## src/rtl/instr_fetch_arbiter_if.sv

```systemverilog
// Request/response channels of both fetch requesters plus the shared ROM read port.
// The slave modport is the arbiter's view; master is the fetch-unit/ROM side.
interface instr_fetch_arbiter_if #(
  parameter int WIDTH = 32
);
  logic             req0_valid;
  logic [WIDTH-1:0] req0_addr;
  logic             req0_ready;
  logic             rsp0_valid;
  logic [WIDTH-1:0] rsp0_instr;
  logic             rsp0_ready;

  logic             req1_valid;
  logic [WIDTH-1:0] req1_addr;
  logic             req1_ready;
  logic             rsp1_valid;
  logic [WIDTH-1:0] rsp1_instr;
  logic             rsp1_ready;

  logic [WIDTH-1:0] rom_addr;
  logic [WIDTH-1:0] rom_instr;
  logic             busy;

  modport slave (
    input  req0_valid, req0_addr, rsp0_ready,
    input  req1_valid, req1_addr, rsp1_ready,
    input  rom_instr,
    output req0_ready, rsp0_valid, rsp0_instr,
    output req1_ready, rsp1_valid, rsp1_instr,
    output rom_addr, busy
  );

  modport master (
    output req0_valid, req0_addr, rsp0_ready,
    output req1_valid, req1_addr, rsp1_ready,
    output rom_instr,
    input  req0_ready, rsp0_valid, rsp0_instr,
    input  req1_ready, rsp1_valid, rsp1_instr,
    input  rom_addr, busy
  );
endinterface

```

## src/rtl/instr_fetch_arbiter.sv

```systemverilog
// Round-robin share of the synchronous instruction ROM between two fetchers; accept -> response after 2 edges.
// One fetch in flight; requests stall in ADDR/RESP and a response is held until its requester is ready.
module instr_fetch_arbiter #(
  parameter int WIDTH = 32
) (
  input  logic                  CLK,
  input  logic                  Reset,
  instr_fetch_arbiter_if.slave  bus
);

  typedef enum logic [1:0] {
    IDLE = 2'd0,
    ADDR = 2'd1,
    RESP = 2'd2
  } state_t;

  state_t           state_q, state_d;
  logic [WIDTH-1:0] addr_q, addr_d;
  logic             gnt_q, gnt_d;
  logic             last_q, last_d;

  logic             winner;
  logic             rdy0, rdy1;
  logic             vld0, vld1;
  logic [WIDTH-1:0] ins0, ins1;

  // On a tie the requester that was not served last wins.
  always_comb begin
    winner = bus.req1_valid;
    if (bus.req0_valid && bus.req1_valid) begin
      winner = ~last_q;
    end
  end

  always_comb begin
    state_d = state_q;
    addr_d  = addr_q;
    gnt_d   = gnt_q;
    last_d  = last_q;
    rdy0    = 1'b0;
    rdy1    = 1'b0;
    vld0    = 1'b0;
    vld1    = 1'b0;
    ins0    = '0;
    ins1    = '0;
    case (state_q)
      IDLE: begin
        if (bus.req0_valid || bus.req1_valid) begin
          rdy0    = ~winner;
          rdy1    = winner;
          addr_d  = winner ? bus.req1_addr : bus.req0_addr;
          gnt_d   = winner;
          last_d  = winner;
          state_d = ADDR;
        end
      end
      ADDR: begin
        state_d = RESP;
      end
      RESP: begin
        // rom_addr stays at addr_q, so rom_instr is stable while the response waits.
        if (gnt_q) begin
          vld1 = 1'b1;
          ins1 = bus.rom_instr;
          if (bus.rsp1_ready) state_d = IDLE;
        end else begin
          vld0 = 1'b1;
          ins0 = bus.rom_instr;
          if (bus.rsp0_ready) state_d = IDLE;
        end
      end
      default: begin
        state_d = IDLE;
      end
    endcase
  end

  always_ff @(posedge CLK) begin
    if (Reset) begin
      state_q <= IDLE;
      addr_q  <= '0;
      gnt_q   <= 1'b0;
      last_q  <= 1'b1;
    end else begin
      state_q <= state_d;
      addr_q  <= addr_d;
      gnt_q   <= gnt_d;
      last_q  <= last_d;
    end
  end

  // Handshake outputs are quiet while Reset is held, whatever state is being abandoned.
  assign bus.req0_ready = rdy0 & ~Reset;
  assign bus.req1_ready = rdy1 & ~Reset;
  assign bus.rsp0_valid = vld0 & ~Reset;
  assign bus.rsp1_valid = vld1 & ~Reset;
  assign bus.rsp0_instr = Reset ? '0 : ins0;
  assign bus.rsp1_instr = Reset ? '0 : ins1;
  assign bus.rom_addr   = addr_q;
  assign bus.busy       = (state_q != IDLE) & ~Reset;

endmodule

```

## src/flat_wrapper.sv

```systemverilog
// flat-port wrapper written by rule: the top's interface ports become plain ports
module instr_fetch_arbiter_flat 
#(
  parameter int WIDTH = 32
)
  (CLK, Reset, bus_req0_valid, bus_req0_addr, bus_rsp0_ready, bus_req1_valid, bus_req1_addr, bus_rsp1_ready, bus_rom_instr, bus_req0_ready, bus_rsp0_valid, bus_rsp0_instr, bus_req1_ready, bus_rsp1_valid, bus_rsp1_instr, bus_rom_addr, bus_busy);
  instr_fetch_arbiter_if #(.WIDTH(WIDTH)) bus_i ();
  input  logic CLK;
  input  logic Reset;
  input wire logic [$bits(bus_i.req0_valid)-1:0] bus_req0_valid;
  input wire logic [$bits(bus_i.req0_addr)-1:0] bus_req0_addr;
  input wire logic [$bits(bus_i.rsp0_ready)-1:0] bus_rsp0_ready;
  input wire logic [$bits(bus_i.req1_valid)-1:0] bus_req1_valid;
  input wire logic [$bits(bus_i.req1_addr)-1:0] bus_req1_addr;
  input wire logic [$bits(bus_i.rsp1_ready)-1:0] bus_rsp1_ready;
  input wire logic [$bits(bus_i.rom_instr)-1:0] bus_rom_instr;
  output wire logic [$bits(bus_i.req0_ready)-1:0] bus_req0_ready;
  output wire logic [$bits(bus_i.rsp0_valid)-1:0] bus_rsp0_valid;
  output wire logic [$bits(bus_i.rsp0_instr)-1:0] bus_rsp0_instr;
  output wire logic [$bits(bus_i.req1_ready)-1:0] bus_req1_ready;
  output wire logic [$bits(bus_i.rsp1_valid)-1:0] bus_rsp1_valid;
  output wire logic [$bits(bus_i.rsp1_instr)-1:0] bus_rsp1_instr;
  output wire logic [$bits(bus_i.rom_addr)-1:0] bus_rom_addr;
  output wire logic [$bits(bus_i.busy)-1:0] bus_busy;
  assign bus_i.req0_valid = bus_req0_valid;
  assign bus_i.req0_addr = bus_req0_addr;
  assign bus_i.rsp0_ready = bus_rsp0_ready;
  assign bus_i.req1_valid = bus_req1_valid;
  assign bus_i.req1_addr = bus_req1_addr;
  assign bus_i.rsp1_ready = bus_rsp1_ready;
  assign bus_i.rom_instr = bus_rom_instr;
  assign bus_req0_ready = bus_i.req0_ready;
  assign bus_rsp0_valid = bus_i.rsp0_valid;
  assign bus_rsp0_instr = bus_i.rsp0_instr;
  assign bus_req1_ready = bus_i.req1_ready;
  assign bus_rsp1_valid = bus_i.rsp1_valid;
  assign bus_rsp1_instr = bus_i.rsp1_instr;
  assign bus_rom_addr = bus_i.rom_addr;
  assign bus_busy = bus_i.busy;
  instr_fetch_arbiter #(.WIDTH(WIDTH)) u_core (.CLK(CLK), .Reset(Reset), .bus(bus_i));
endmodule
```

## config.mk

```make
export PLATFORM = ihp-sg13g2
export DESIGN_NAME = instr_fetch_arbiter_flat
export DESIGN_NICKNAME = d
export VERILOG_FILES = /design/src/rtl/instr_fetch_arbiter_if.sv /design/src/rtl/instr_fetch_arbiter.sv /design/src/flat_wrapper.sv
export SDC_FILE = /design/constraint.sdc
export NUM_CORES = 1
export LEC_CHECK = 0
export CORE_ASPECT_RATIO = 1.25
export CORE_UTILIZATION = 45
export CTS_BUF_LIST = sg13g2_buf_2
export CTS_CLUSTER_DIAMETER = 100
export DETAILED_ROUTE_END_ITERATION = 6
export DONT_BUFFER_PORTS = 1
export HOLD_SLACK_MARGIN = 0.15
export PLACE_DENSITY_LB_ADDON = 0.2
export SLEW_MARGIN = 20
export SYNTH_ARGS = -nofsm -noshare
export SYNTH_HDL_FRONTEND = slang
export SYNTH_SLANG_ARGS = --single-unit
```

## constraint.sdc

```tcl
create_clock -name CLK -period 2.7 [get_ports CLK]
set_input_delay 0.135 -clock CLK [delete_from_list [all_inputs] [get_ports CLK]]
set_output_delay 0.135 -clock CLK [all_outputs]
set_load 0.05 [all_outputs]
```

== Yosys cells after proc, flatten, opt, wreduce, memory -nomap -nowiden ==
Cells that the tools add are included.
Word-level totals
  register bits: 36
  bits of input ports: 102
  logic and storage cells: 44
  output and inout port bits: 101
Cells by class
  mux-type cells: 21
  reductions and logical operators: 6
  bitwise operators: 8
  equal/unequal tests: 5
Operators with widths (number)
  $mux W32: 7
  $mux W1: 9
  $mux W2: 4
  $pmux W2 S3: 1
  $and A1 B1 Y1: 5
  $ne A3 B2 Y1 const B: 1
  $ne A3 B3 Y1 const B: 1
  $not A1 Y1: 3
  $reduce_and A3 Y1: 1
  $eq A2 B1 Y1 const B: 1
  $eq A2 B2 Y1 const B: 1
  $logic_not A2 Y1: 1
  $ne A2 B1 Y1 const B: 1
  $reduce_and A2 Y1: 1
  $reduce_bool A2 Y1: 1
  $logic_and A1 B1 Y1: 1
  $logic_or A1 B1 Y1: 1

== Longest topological paths before layout ==
  word-level depth: 6
  gate-level depth with buffers: 7
  gate-level depth less buffers: 4

== Worst setup path after synthesis ==
No wires, ideal clock.
  path kind: reg-to-output
  start point: reg u_core.state_q[0]
  end point: out bus_rsp0_instr[22]
  slack: 1649 ps
  data arrival time: 916 ps
  cell stages (with the launch flop): 5
  path buffers: 1
  cell sequence: dfrbpq_1 > nand2b_1 > nor3_2 > buf_8 > and2_1
On the way
  longest elaborated chain between the ends: 3
RTL lines
  from (decl): RTL line instr_fetch_arbiter.sv:17  | state_t state_q, state_d;
  from (signal assigned): RTL line instr_fetch_arbiter.sv:85  | state_q <= state_d;
  $eq A2 B2 Y1: RTL line instr_fetch_arbiter.sv:46  | case (state_q)
  $mux W32: RTL line instr_fetch_arbiter.sv:46
  $mux W32: RTL line instr_fetch_arbiter.sv:97  | assign bus.rsp0_instr = Reset ? '0 : ins0;
  to (decl): RTL line flat_wrapper.sv:19  | output wire logic [$bits(bus_i.rsp0_instr)-1:0] bus_rsp0_instr;
Every way passes these cells.

==> summary.txt <==
Setup path
  – Worst path max stage delay: 0.43 ns
  – Critical path startpoint category: input port
  – Crit end category: register
  – CP Cell Sequence: dlygate4sd3_1 -> inv_1 -> and4_1 -> buf_1 -> buf_1 -> buf_1 -> a22oi_1 -> nand2_1 -> dlygate4sd3_1
  – Crit path top cell by count: buf_1
  – Critical path class: input port to register
  – CP arrival: 2.00 ns
  – Crit-path max FO: 8
  – Required @ worst endpoint: 2.82 ns
  – Crit path max-delay cell type: dlygate4sd3_1

GRT
  – Initial antenna violation count: 0
  – Wire length of the first global-routing pass: 16000 um
  – GR Overflow Total: 0
  – Vias in the first global route: 2070
  – Largest net degree at the start of global routing: 9
  – Total GRT Usage: 0.0910

Routing
  – Drt initial violations: 141
  – Detail-routed via count per cell: 5.53
  – Routed wire length: 11000 um
  – Metal4 routed WL: 202 um
  – Routed Metal3 length: 5020 um
  – DRC: 0
  – Iteration count of the initial detailed-routing pass: 4
  – Routed via count: 2008
  – Average wire per standard cell: 30.3 um
  – Detail Route Antenna Nets: 0
  – WL Metal2: 5770 um
  – Uppermost layer routed: Metal4

Die
  – Core area: 8430 um2
  – Starting Density: 0.463
  – Die Wd: 118 um
  – Chip Height: 139 um
  – Tapcell count: 0
  – I/O pin total: 203
  – Num rows: 27
  – Die area: 16400 um2

Clocking
  – Worst skew pair latency: 0.25 ns
  – CTS root buf: buf_2
  – Worst-path clk slew: 0.06 ns
  – H-tree lvl count: 3
  – CTS tree: built
  – Hold-fix buffers at CTS: 70
  – CTS Buf Count: 9
  – Resized cells post-CTS: 0
  – Maximum clock path buffer count: 2
  – Sink Count: 36
  – Post-CTS Setup Inserts: 0

Timing
  – Setup TNS: 0 ns
  – Fin crit share: 0.693
  – Slew of the pin with the lowest slew margin: 0.443 ns
  – Final setup violation count: 0
  – Final Worst Setup Slack: 0.828 ns
  – Rel. slew slack: 0.823
  – Final min period: 1.87 ns
  – Peak Freq: 0.534 GHz
  – Count of final hold-check violations: 0
  – Clock skew: 0.00950 ns
  – Max-fanout violation count: 0
  – RSZ-0062 raised after global routing: false
  – Worst hold slack: 0.256 ns
  – Final Max Slew Viols: 0

Finish
  – # diodes: 0
  – Finished Core Util: 0.606
  – Non-filler cells, final: 363
  – Most common cell after layout, fill and taps aside: dlygate4sd3_1
  – Share of layout cells above drive strength 1: 0.0358
  – Commonest non-fill, non-tap cells in the layout: dlygate4sd3_1 (70), and2_1 (65), nand2_1 (62)
  – Layout Nets: 463
  – Area Overhead vs Synth: 31.0%
  – Storage element area: 1760 um2
  – Filler cell count: 441
  – Footprint of the multi-input gates: 1650 um2

Run status
  – Outcome: finished clean

Synth
  – Post-synth top area share: 0.453
  – Yosys warns: 1
  – Post-synthesis sequential area ratio: 0.453
  – Synthesized cell area: 3900 um2
  – Synth top area cells: dfrbpq_1 (45%), and2_1 (15%), nand2_1 (12%)
  – Syn Inst Count: 239
  – Synth area leader: dfrbpq_1
  – Post-synthesis cell type count: 23
  – Mean Syn Cell Area: 16.3 um2
  – Post-synthesis register bit count: 36

Hold path
  – Min-Delay Path Class: input port to register

Place
  – GP Congestion: 0.598
  – Placed Instances: 280
  – Pre-CTS setup slack: 1.29 ns
  – DP HPWL: 8360 um
  – Port Buf Inserts: 0

Pwr
  – VDD IR max: 0.00115 V
  – P_leak: 243 nW
  – Pwr per Cell Area: 253 nW/um2

Run
  – Max Cap Viol: 0
-- cell type report --
| cell class | instances | share of cell area |
|---|---|---|
| timing repair buffer | 94 | 0.258 |
| multi-input combinational | 182 | 0.323 |
| tie | 36 | 0.0512 |
| sequential | 36 | 0.345 |
| clock inverter | 4 | 0.00426 |
| inverter | 2 | 0.00213 |
| clock buffer | 9 | 0.0160 |
-- flip-flops by register name, summed over array words and instances (netlist names) --
register,flops
u_core.bus.rom_addr,32
u_core.gnt_q,1
u_core.last_q,1
u_core.state_q,2
-- worst paths after layout --
path	from	depth (start not counted)	to	slack, ns
setup / recovery	Reset	9	u_core.bus.rom_addr[26]	0.83
hold / removal	bus_req0_valid	3	u_core.gnt_q	0.26
setup reg to reg	u_core.state_q[0]	8	u_core.bus.rom_addr[26]	0.92
hold reg to reg	u_core.last_q	2	u_core.last_q	0.35
-- through the flow --
step / cell area [um2] / power (mW)
2_1_floorplan: 4150 / 1.02
3_3_place_gp: 3860 / 1.02
3_5_place_dp: 3860 / 1.02
4_1_cts: 5110 / 1.29
5_1_grt: 5110 / 1.34
6_report: 5110 / 1.29
-- cells by family after synthesis --
kind of cell           count (synthesis)  share of synthesized area
buffers and inverters                 20                      0.122
other                                  1                    0.00186
AND/OR/NAND/NOR                      142                      0.311
flip-flops                            36                      0.453
AO/OA/AOI/OAI                         39                      0.108
multiplexers                           1                    0.00466
-- power breakdown --
group | switching (mW) | internal [mW] | total, mW
clock | 0.120 | 0.0700 | 0.190
combinational | 0.0953 | 0.114 | 0.210
sequential | 0.105 | 0.785 | 0.890
-- critical path, delay by kind of cell --
family / cells / cell delay, ns
compound gates: 1 / 0.11
buf+inv: 6 / 1.43
simple gates: 2 / 0.31
-- cell usage after synthesis (all sizes together) --
cell type	count
a21oi	4
mux2	1
nand2b	3
and2	65
nor3	2
or2	1
o21ai	2
nor2	3
buf	18
dfrbpq	36
and4	2
tiehi	1
and3	2
a22oi	32
nand2	62
nand4	2
inv	2
a21o	1
-- routing by layer --
layer / up-vias / global-route usage
Metal5: - / 0
Metal4: 0 / 0
Metal3: 47 / 0.140
Metal2: 933 / 0.235
Metal1: 1028 / -
Power figures use the tool's default switching activity.
